--- config.mk ---
export PLATFORM = ihp-sg13g2
export DESIGN_NAME = enc8_3_pend
export DESIGN_NICKNAME = d
export VERILOG_FILES = /design/src/rtl/enc8_3_pend_pkg.sv /design/src/rtl/enc8_3_pend_prienc8_3.sv /design/src/rtl/enc8_3_pend.sv
export SDC_FILE = /design/constraint.sdc
export NUM_CORES = 1
export LEC_CHECK = 0
export BUFFER_PORTS_ARGS = -buffer_cell sg13g2_buf_2
export CORE_AREA = 18 18 81 84
export CTS_CLUSTER_DIAMETER = 50
export DETAILED_ROUTE_END_ITERATION = 8
export DIE_AREA = 0 0 99 102
export GPL_ROUTABILITY_DRIVEN = 0
export PLACE_DENSITY = 0.64
export SYNTH_ARGS = -nofsm -noshare
export SYNTH_HDL_FRONTEND = slang
export SYNTH_SLANG_ARGS = --single-unit
--- constraint.sdc ---
create_clock -name clock -period 1.8 [get_ports clock]
set_input_delay 0.09 -clock clock [delete_from_list [all_inputs] [get_ports clock]]
set_output_delay 0.09 -clock clock [all_outputs]
set_load 0.02 [all_outputs]
--- src/rtl/enc8_3_pend_pkg.sv ---
// Shared definitions for the 8-to-3 select path: widths plus the priority and
// lowest-set-bit helpers reused by the interrupt and select logic.
package enc8_3_pend_pkg;

    localparam int ENC_W = 3;
    localparam int REQ_N = 8;

    // Lowest index wins; returns 0 when nothing is set.
    function automatic logic [ENC_W-1:0] prienc8(input logic [REQ_N-1:0] v);
        logic [ENC_W-1:0] c;
        c = '0;
        for (int i = REQ_N - 1; i >= 0; i--) begin
            if (v[i]) c = ENC_W'(i);
        end
        return c;
    endfunction

    function automatic logic [REQ_N-1:0] lsb_onehot8(input logic [REQ_N-1:0] v);
        return v & (~v + REQ_N'(1));
    endfunction

endpackage

--- src/rtl/enc8_3_pend_prienc8_3.sv ---
// Combinational lowest-index priority encoder: code of the first set bit and
// an any-set flag.
module prienc8_3
    import enc8_3_pend_pkg::*;
(
    input  logic [REQ_N-1:0] vec,
    output logic [ENC_W-1:0] code,
    output logic             any
);

    assign code = prienc8(vec);
    assign any  = |vec;

endmodule

--- src/rtl/enc8_3_pend.sv ---
// Registered 8-to-3 priority encoder with sticky pending requests; each
// acknowledged code clears exactly its own pending bit.
module enc8_3_pend
    import enc8_3_pend_pkg::*;
(
    input  logic             clock,
    input  logic             reset,
    input  logic             en,
    input  logic [REQ_N-1:0] req,
    input  logic [REQ_N-1:0] mask,
    input  logic             ack,
    output logic [ENC_W-1:0] code,
    output logic             valid,
    output logic [REQ_N-1:0] pending,
    output logic [REQ_N-1:0] onehot
);

    logic [REQ_N-1:0] set;
    logic [REQ_N-1:0] clr;
    logic [REQ_N-1:0] pnext;
    logic [ENC_W-1:0] code_nxt;
    logic             any_nxt;

    assign set = req & mask & {REQ_N{en}};
    assign clr = onehot & {REQ_N{ack & valid}};
    // Set is OR-ed after the clear so a fresh request on the acked bit survives.
    assign pnext = (pending & ~clr) | set;

    prienc8_3 u_prienc (
        .vec  (pnext),
        .code (code_nxt),
        .any  (any_nxt)
    );

    always_ff @(posedge clock) begin
        if (reset) begin
            pending <= '0;
            code    <= '0;
            valid   <= 1'b0;
            onehot  <= '0;
        end else begin
            pending <= pnext;
            code    <= code_nxt;
            valid   <= any_nxt;
            onehot  <= lsb_onehot8(pnext);
        end
    end

endmodule

## Word-level counts from Yosys, hierarchy flattened

Index checks and enable logic that the tools add are counted.

- Word-level logic and storage cells: 27
- Register bits after elaboration: 20
- Bits of input ports: 20
- Output and inout port bits: 20

- Bitwise operators: 9
- Add/sub/neg operators: 1
- Reductions and logical operators: 4
- Multiplexer cells: 7

Operator list:

| kind | number |
|---|---|
| bitwise AND 8 bit | 5 |
| NOT 8 bit | 2 |
| 2-to-1 mux 3 bit | 4 |
| adder 8 x 1 -> 8 bit (second input constant) | 1 |
| bitwise OR 8 bit | 1 |
| OR reduction 8 bit | 1 |
| OR reduction 5 bit | 1 |
| 2-to-1 mux 2 bit | 2 |
| OR reduction 3 bit | 1 |
| OR reduction 2 bit | 1 |
| bitwise AND 1 bit | 1 |
| 2-to-1 mux 1 bit | 1 |

## Longest topological paths before layout

Gate-level depths: netlist of the first run.

- Depth after elaboration: 12
- Depth in mapped cells: 6
- Depth with buffers taken out: 5

## By module

A second synthesis of the first run with hierarchy kept.

- Cells, all modules: 92
- Area total of the unflattened synthesis: 1583.7 um2

Modules (own cells, without submodules):

| module | cells each | sequential area each (um2) | times used | area each (um2) |
|---|---|---|---|---|
| enc8_3_pend | 76 | 930.8 | 1 | 1429.5 |
| prienc8_3 | 16 | 0.0 | 1 | 154.2 |

## Least setup slack after synthesis of the first run

Ideal clock, no wire load.

- Kind: register to register
- Start: register valid
- End: register onehot[6]
- Path buffers: 0
- Setup slack: 807 ps
- Library setup time: 131 ps
- Period minus slack after synthesis: 993 ps
- Data required time: 1669 ps
- Stages on the path, launching flop included: 6
- Data arrival time: 862 ps
- Cell sequence: dfrbpq_1 > nand3_1 > a22oi_1 > nand2_1 > or3_2 > nor3_1

- Longest elaborated chain between the ends: 8

Ends and longest elaborated chain:

| what | RTL line | source |
|---|---|---|
| start, declared | enc8_3_pend.sv:13 | `output logic valid,` |
| start signal, assigned | enc8_3_pend.sv:44 | `valid <= any_nxt;` |
| bitwise AND 1 bit * | enc8_3_pend.sv:25 | `assign clr = onehot & {REQ_N{ack & valid}};` |
| bitwise AND 8 bit * | enc8_3_pend.sv:25 |  |
| NOT 8 bit * | enc8_3_pend.sv:27 | `assign pnext = (pending & ~clr) \| set;` |
| bitwise AND 8 bit * | enc8_3_pend.sv:27 |  |
| bitwise OR 8 bit * | enc8_3_pend.sv:27 |  |
| NOT 8 bit | enc8_3_pend_pkg.sv:19 | `return v & (~v + REQ_N'(1));` |
| adder 8 x 1 -> 8 bit | enc8_3_pend_pkg.sv:19 |  |
| bitwise AND 8 bit * | enc8_3_pend_pkg.sv:19 |  |
| end signal, assigned | enc8_3_pend.sv:45 | `onehot <= lsb_onehot8(pnext);` |
| end, declared | enc8_3_pend.sv:15 | `output logic [REQ_N-1:0] onehot` |

Every way passes the cells marked *; elsewhere a longest branch is shown, timed or not.
A chain may end at the register's enable or synchronous reset.

## Worst setup path in the final report of the first run

- Start: register valid
- End: register code[0]

- Longest elaborated chain between the ends: 12
- Elaborated cells on any way between the ends: 13
- Classes of those cells: mux: 7; bitwise: 5; reduce/logical: 1

Ends and longest elaborated chain:

| what | RTL line | source |
|---|---|---|
| bitwise AND 1 bit * | enc8_3_pend.sv:25 |  |
| bitwise AND 8 bit * | enc8_3_pend.sv:25 |  |
| NOT 8 bit * | enc8_3_pend.sv:27 |  |
| bitwise AND 8 bit * | enc8_3_pend.sv:27 |  |
| bitwise OR 8 bit * | enc8_3_pend.sv:27 |  |
| 2-to-1 mux 3 bit (4 in series) | enc8_3_pend_pkg.sv:13 | `if (v[i]) c = ENC_W'(i);` |
| 2-to-1 mux 2 bit (2 in series) | enc8_3_pend_pkg.sv:13 |  |
| 2-to-1 mux 1 bit | enc8_3_pend_pkg.sv:13 |  |
| end signal, assigned | enc8_3_pend.sv:43 | `code <= code_nxt;` |
| end, declared | enc8_3_pend.sv:12 | `output logic [ENC_W-1:0] code,` |

Marks and branches as above.

==> flow_summary.toml, run 1 <==
[status]
status = "complete, no violations"

[clock_tree]
cts_tree = "built"
root_buffer = "buf_2"
clock_latency_ps = 190
clkSinkCount = 19
post-cts-setup-buffers = 0
numCtsBuffers = 5
cts.repair.resized = 0
clkSlewWorstSetupHoldPaths_ps = 60
cts_buffer_depth = 2
cts-htree-levels = 2
cts_hold_buf = 0

[power]
ir_worst_vdd_v = 0.00152
power_frac_seq = 0.704
powerDensity_nw_per_um2 = 414
p_sw_frac = 0.188
p_leak_nw = 128
power.switching_uw = 161
combPwrFrac = 0.123
power.internal_uw = 696
clkPwrFrac = 0.173

[yosys]
syn-instance-count = 88
yosys_warnings = 1
synth_top_cell_area_share = 0.599
synth_seq_area_share = 0.599
ys_ff_latch = 19
synth_ff_type = "dfrbpq_1"
syn_area_sq_um = 1550
yosysUniqueCellTypes = 18
synth_most_common_cell = "dfrbpq_1"
synth_commonest_cells = "dfrbpq_1 (19), nor2_1 (14), a22oi_1 (9), nand3_1 (9), and2_1 (8)"
synth_top_cell_by_area = "dfrbpq_1"
synthTopCellsByArea = "dfrbpq_1 (60%), nor2_1 (6.5%), a22oi_1 (6.3%)"
syn_avg_cell_area_sq_um = 17.7

[die]
core_sq_um = 4010
die_x_microns = 99
ioPinCount = 40
start_util = 0.388
tapCellCount = 0
die_area_sq_um = 10100
rows = 17
die_height_microns = 102

[worst_setup_path]
crit_fanout = 6
worstReg2RegStart = "valid$_SDFF_PP0_"
crit_type = "register to register"
endpoint = "code[0]$_SDFF_PP0_"
crit_path_start = "valid$_SDFF_PP0_"
crit_required_ps = 1850
r2r-end = "code[0]$_SDFF_PP0_"
reg2reg_slack_ps = 640
start_kind = "register"
end_kind = "register"
critical_path_arrival_ps = 1220
r2r_cells = 6

[flow_run]
maxCapViolCount = 0

[grt]
grt_pass1_vias = 825
gr-total-overflow = 0
gr-usage-all-layers = 0.0551
grt_max_degree = 9
antenna_found_initial = 0
grt_pass1_wl_microns = 5680

[sta]
max_freq_mhz = 859
slew_viol_final = 0
setup_viol = 0
slew_headroom = 0.927
finalCritPeriodShare = 0.647
fin_worst_skew_ps = 7.85
hold_viol_final = 0
rsz0062_at_grt = "no"
drv_fanout = 0
worst_slew_pin_slew_ps = 183
tns_ps = 0
fin_crit_ps = 1160

[detailed_routing]
drt_first_pass_iters = 4
drt-wirelength-per-cell_microns = 23.2
drt_iter0_markers = 42
ant_nets = 0
drc_errors = 0
avgViaCountPerCell = 5.17
vias = 780
drt-total-wl_microns = 3510

[placement]
placed_area_sq_um = 2020
port_buffers = 39
dp_hpwl_microns = 2950
dp_cells = 145

[hold_path]
hold_class = "input port to register"

[layout]
fin_area_sq_um = 2070
n_antenna_cell = 0
drive_gt1_frac = 0.298
fin_nets = 172
area_growth_pct = 33.3
layoutNonFillerInstCount = 151
utilization = 0.517
[worst min path at each step]
stage,start,to,cells after the start
detailed placement,reset,pending[7]$_SDFF_PP0_,2
global placement,reset,pending[1]$_SDFF_PP0_,2
global route,reset,pending[7]$_SDFF_PP0_,2
finish,reset,pending[6]$_SDFF_PP0_,2
CTS,reset,pending[7]$_SDFF_PP0_,2
floorplan,reset,onehot[1]$_SDFF_PP0_,3
[final cells by class]
cell class                      instances  area (sq um)
Fill cell                             245          1940
Sequential cell                        19           931
Multi-Input combinational cell         63           566
Timing Repair Buffer                   42           376
Tie cell                               19           138
Clock buffer                            5          45.4
Inverter                                2          10.9
Clock inverter                          1          5.44
[power by group through the flow]
stage	Clock (mW)	Sequential (mW)	Combinational [mW]
after global placement	0	0.613	0.105
after CTS	0.154	0.604	0.106
after global routing	0.176	0.605	0.119
final	0.148	0.604	0.105
after detailed placement	0	0.614	0.106
after floorplan	0	0.627	0.0471
[metal layers]
metal / global-route usage / wire length [microns]
Metal2: 0.145 / 1920
Metal3: 0.0799 / 1460
Metal4: 0.00188 / 123
Metal5: 0 / 0
[state kept, by name, indices dropped and copies added (netlist names)]
signal	cells
code	3
onehot	7
valid	1
pending	8
[cells in the final DEF (no fill, tap or decap)]
| cell type | n |
|---|---|
| a21oi_1 | 2 |
| o21ai_1 | 3 |
| nand2_1 | 7 |
| nand2b_1 | 3 |
| a22oi_1 | 9 |
| and3_1 | 3 |
| inv_1 | 3 |
| nand3_1 | 9 |
| nor2b_1 | 1 |
| buf_2 | 44 |
| nor3_1 | 3 |
| or3_2 | 1 |
| buf_1 | 3 |
| tiehi | 19 |
| and2_1 | 8 |
| nor2_1 | 14 |
| dfrbpq_1 | 19 |
[logic make-up (layout without fill, tap and decap cells)]
logic type | Yosys count | in the layout | synth area share
simple gates | 49 | 49 | 0.272
flops | 19 | 19 | 0.599
other cells | 1 | 19 | 0.00467
compound gates | 14 | 14 | 0.0920
buf+inv | 5 | 50 | 0.0327
[critical path, cell delays in order, from the launching register on]
cell      delay, ps
dfrbpq_1        220
buf_1           140
nand3_1         140
a22oi_1         200
nand2b_1        120
nand3_1          90
o21ai_1         120
[metrics by stage]
step | hold WS (ps) | power, mW | setup WS (ps)
after global placement | 259 | 0.717 | 701
after CTS | 56.4 | 0.864 | 650
final | 61.3 | 0.858 | 635
after floorplan | 232 | 0.674 | 807
after detailed placement | 261 | 0.720 | 672
after global routing | 45.9 | 0.899 | 524
Note: power is estimated with default switching activity, not from simulation.
==> run 2, diff against run 1 <==
Clock period 1.8 ns to 1.1 ns, I/O delays scaled along.
==> run 2 against run 1 <==
  * Clock-buffer cell count unchanged
  * Hold slack got worse by 30 ps
  * Flip-flop and latch count unchanged
  * Final cell count increased by 2.6%
  * Die area unchanged
  * Clock skew increased by 2.1 ps
  * Highest routed layer unchanged
  * Power increased by 64%
  * Non-clock buffer count increased by 4
  * Combinational power increased by 68%
  * Worst setup slack got worse by 550 ps
==> flow_summary.toml, run 2 (synthesized netlist as in run 1, its figures left out) <==
[detailed_routing]
avgViaCountPerCell = 5.12
drt_iter0_markers = 45
drc_errors = 0
vias = 793
ant_nets = 0
drt-total-wl_microns = 3400
drt-wirelength-per-cell_microns = 21.9
drt_first_pass_iters = 4

[sta]
setup_viol = 0
slew_headroom = 0.929
slew_viol_final = 0
drv_fanout = 0
fin_worst_skew_ps = 9.90
tns_ps = 0
worst_slew_pin_slew_ps = 178
holdWs_ps = 31.4
finalCritPeriodShare = 0.919
fin_crit_ps = 1010
hold_viol_final = 0
max_freq_mhz = 989

[grt]
grt_pass1_vias = 814
grt_pass1_wl_microns = 5280
antenna_found_initial = 0
grt_util_metal4 = 0
gr-total-overflow = 0
grt_max_degree = 9
top_usage_layer = "Metal2"
grt_use_metal2 = 0.127
gr-usage-all-layers = 0.0506
use_metal3 = 0.0799

[flow_run]
maxCapViolCount = 0

[power]
powerDensity_nw_per_um2 = 668
p_leak_nw = 127
ir_worst_vdd_v = 0.00439
total_power_mw = 1.41

[die]
tapCellCount = 0
core_sq_um = 4010
die_x_microns = 99
start_util = 0.388
rows = 17
die_height_microns = 102
die_area_sq_um = 10100
ioPinCount = 40

[clock_tree]
clock_latency_ps = 190
numCtsBuffers = 5
clkSinkCount = 19
root_buffer = "buf_2"
cts-htree-levels = 2
cts_hold_buf = 0
clkSlewWorstSetupHoldPaths_ps = 60
cts_tree = "built"
cts_buffer_depth = 2

[layout]
area_growth_pct = 35.5
top_register = "pending"
largest_reg_flops = 8
seqCellArea_sq_um = 933
drive_gt1_frac = 0.303
mostFrequentLayoutCell = "buf_2"
n_antenna_cell = 0
multi_input_comb_area_sq_um = 570
fillCellCount = 243
final_cell_mix = "buf_2 (44), tiehi (19), dfrbpq_1 (18)"
layoutNonFillerInstCount = 155
reg_top3 = "pending (8), onehot (7), code (3)"
utilization = 0.525
fin_nets = 176

[worst_setup_path]
crit_fanout = 8
critical_path_arrival_ps = 1070
crit_required_ps = 1150
crit_type = "register to register"
start_kind = "register"
end_kind = "register"

[placement]
dp_cells = 148
port_buffers = 39
dp_hpwl_microns = 2820

[hold_path]
hold_class = "input port to register"

[status]
status = "complete, no violations"
-- run 2: cell count changes in the layout (fill, tap and decap cells not counted), sizes merged --
cell,previous run,this run
buf,47,51
-- run 2: area by class of cell --
type / count / share of cell area
Clock inverter: 1 / 0.00258
Clock buffer: 5 / 0.0215
Sequential cell: 19 / 0.443
Inverter: 2 / 0.00517
Multi-Input combinational cell: 63 / 0.270
Timing Repair Buffer: 46 / 0.192
Tie cell: 19 / 0.0655
-- run 2: worst max-delay path: stages, from the launching register on --
cell,delay [ps]
dfrbpq_2,250
nand3_1,110
a22oi_1,130
nand2_1,100
or3_2,200
nor3_1,90
-- run 2: per-stage QoR --
stage | setup WS (ps) | cell area (sq um)
floorplan | 107 | 1690
global placement | 70.9 | 2040
detailed placement | 38.1 | 2040
CTS | 19.9 | 2090
global route | -5.34 | 2110
finish | 88.6 | 2110
-- run 2: repair_timing --
action | in CTS | in global routing
setup endpoints to repair | 0 | 10
gates resized for setup | 0 | 2
setup buffers | 0 | 1
-- run 2: metal layers --
| metal | part of all wire | vias up | wire, microns |
|---|---|---|---|
| Metal5 | 0 | - | 0 |
| Metal4 | 0.026 | 0 | 89 |
| Metal3 | 0.45 | 18 | 1520 |
| Metal2 | 0.53 | 344 | 1790 |
| Metal1 | - | 431 | - |
-- run 2: where the power goes --
| group | total [mW] | switching [mW] | internal [mW] |
|---|---|---|---|
| clock network | 0.238 | 0.145 | 0.0931 |
| registers | 0.992 | 0.0148 | 0.977 |
| logic | 0.176 | 0.101 | 0.0745 |
-- run 2: final timing paths --
path / start / endpoint / slack (ps) / cells past startpoint
max: valid$_SDFF_PP0_ / onehot[7]$_SDFF_PP0_ / 90 / 5
min: reset / pending[2]$_SDFF_PP0_ / 30 / 2
max reg2reg: valid$_SDFF_PP0_ / onehot[7]$_SDFF_PP0_ / 90 / 5
min reg2reg: pending[7]$_SDFF_PP0_ / pending[7]$_SDFF_PP0_ / 390 / 2
==> run 3, diff against run 2 <==
Settings changed: ABC_AREA from default to 1, PLACE_DENSITY 0.64 to 0.66.
==> run 3 against run 2 <==
  * Cell area rose by 2.2%
  * Power rose by 0.54%
  * Combinational power about the same
  * Sequential share of layout area decreased by 0.93 points
  * Hold slack worse by 20 ps
  * Critical path type unchanged
==> flow_summary.toml, run 3 <==
[worst_setup_path]
crit_path_start = "valid$_SDFF_PP0_"
crit_fanout = 7
cp.depth = 6
cp_slowest_stage_delay_ps = 240
critPathTopFamily = "simple AND/OR/NAND/NOR gates"
crit_buf_inv = 0
r2r_cells = 6
worstReg2RegStart = "valid$_SDFF_PP0_"
critical_path_arrival_ps = 1040
slowest_stage = "dfrbpq_2"
crit_chain = "nand2_2 > nand2_1 > o21ai_1 > nor2_2 > nand3_1 > nor3_2"
crit_type = "register to register"
crit_required_ps = 1170
reg2reg_slack_ps = 130
start_kind = "register"
end_kind = "register"

[layout]
largest_reg_flops = 8
n_antenna_cell = 0
final_cell_mix = "buf_2 (44), nand2_1 (21), tiehi (19)"
fin_nets = 185
fillCellCount = 244
area_growth_pct = 32.7
mostFrequentLayoutCell = "buf_2"
utilization = 0.537
top_register = "pending"
reg_top3 = "pending (8), onehot (7), code (3)"
drive_gt1_frac = 0.341

[detailed_routing]
wirelength_metal2_microns = 1920
avgViaCountPerCell = 4.88
drt-total-wl_microns = 3560
drc_errors = 0
vias = 800
top_layer = "Metal4"
drt_first_pass_iters = 4
wl_metal3_microns = 1490
ant_nets = 0
drt-wirelength-per-cell_microns = 21.7
wl_metal4_microns = 144
drt_iter0_markers = 55

[grt]
grt_max_degree = 9
antenna_found_initial = 0
grt_pass1_vias = 835
grt_pass1_wl_microns = 5470
gr-usage-all-layers = 0.0538
gr-total-overflow = 0

[die]
rows = 17
die_area_sq_um = 10100
die_height_microns = 102
ioPinCount = 40
start_util = 0.405
die_x_microns = 99
core_sq_um = 4010
tapCellCount = 0

[yosys]
yosysUniqueCellTypes = 18
ys_ff_latch = 19
syn-instance-count = 102
yosys_warnings = 1
synth_most_common_cell = "nand2_1"
synth_top_cell_area_share = 0.574
synth_top_cell_by_area = "dfrbpq_1"
syn_area_sq_um = 1620
synth_commonest_cells = "nand2_1 (21), dfrbpq_1 (19), nor2_1 (12), nand3_1 (10), inv_1 (9)"
synthTopCellsByArea = "dfrbpq_1 (57%), nand2_1 (9.4%), nand3_1 (5.6%)"
syn_avg_cell_area_sq_um = 15.9
synth_seq_area_share = 0.574
synth_ff_type = "dfrbpq_1"

[sta]
setup_ws_ps = 131
max_freq_mhz = 1030
hold_viol_final = 0
tns_ps = 0
slew_headroom = 0.927
slew_viol_final = 0
finalCritPeriodShare = 0.881
fin_crit_ps = 969
worst_slew_pin_slew_ps = 182
drv_fanout = 0
setup_viol = 0
rsz0062_at_grt = "no"
fin_worst_skew_ps = 5.79

[clock_tree]
clkSinkCount = 19
numCtsBuffers = 5
clock_latency_ps = 200
cts-htree-levels = 2
post-cts-setup-buffers = 0
cts_buffer_depth = 2
cts_hold_buf = 0
clkSlewWorstSetupHoldPaths_ps = 60
root_buffer = "buf_2"
cts_tree = "built"

[hold_path]
worst_hold_startpoint = "reset"
min_delay_path_depth = 2
hold_class = "input port to register"

[power]
p_leak_nw = 123
total_power_mw = 1.41
powerDensity_nw_per_um2 = 657
ir_worst_vdd_v = 0.00862

[flow_run]
maxCapViolCount = 0

[status]
status = "complete, no violations"

[placement]
post-place-ws_ps = 97.2
port_buffers = 39
dp_hpwl_microns = 2970
[run 3: kinds of logic (layout without fill, tap and decap cells)]
group	count (synthesis)	count (layout)	synth area share
AND/OR/NAND/NOR	62	62	0.327
flip-flops	19	19	0.574
buffers and inverters	12	56	0.0436
AO/OA/AOI/OAI	8	8	0.0515
other	1	19	0.00447
[run 3: final cells by class]
| class | instances | area [sq um] | share of cell area |
|---|---|---|---|
| clock buffer | 5 | 45.4 | 0.0211 |
| clock inverter | 1 | 5.44 | 0.00253 |
| inverter | 10 | 56.2 | 0.0261 |
| multi-input combinational | 70 | 613 | 0.285 |
| sequential | 19 | 933 | 0.433 |
| tie | 19 | 138 | 0.0641 |
| timing repair buffer | 40 | 361 | 0.168 |
[run 3: path summary, 6_finish.rpt]
kind / to
setup reg to reg: onehot[7]$_SDFF_PP0_
hold / removal: pending[3]$_SDFF_PP0_
setup / recovery: onehot[7]$_SDFF_PP0_
hold reg to reg: pending[3]$_SDFF_PP0_
[run 3: what timing repair did]
item,4_1_cts,5_1_grt
resized for setup,0,1
endpoints found under the setup margin,0,3
endpoints found under the hold margin,0,0
[run 3: power by group]
| part | internal (mW) | switching, mW |
|---|---|---|
| logic | 0.0678 | 0.107 |
| registers | 0.976 | 0.0146 |
| clock network | 0.0932 | 0.155 |
| total | 1.14 | 0.277 |
[run 3: metrics by stage]
stage	std cells	hold slack (ps)	cell area (sq um)
floorplan	120	195	1750
global route	164	1.12	2150
finish	164	11.7	2150
CTS	164	9.99	2150
global placement	158	217	2100
detailed placement	158	217	2100
[run 3: metal layers]
layer,vias to the layer above,track usage
Metal5,-,0
Metal4,0,0
Metal3,24,0.0780
Metal2,332,0.144
Metal1,444,-
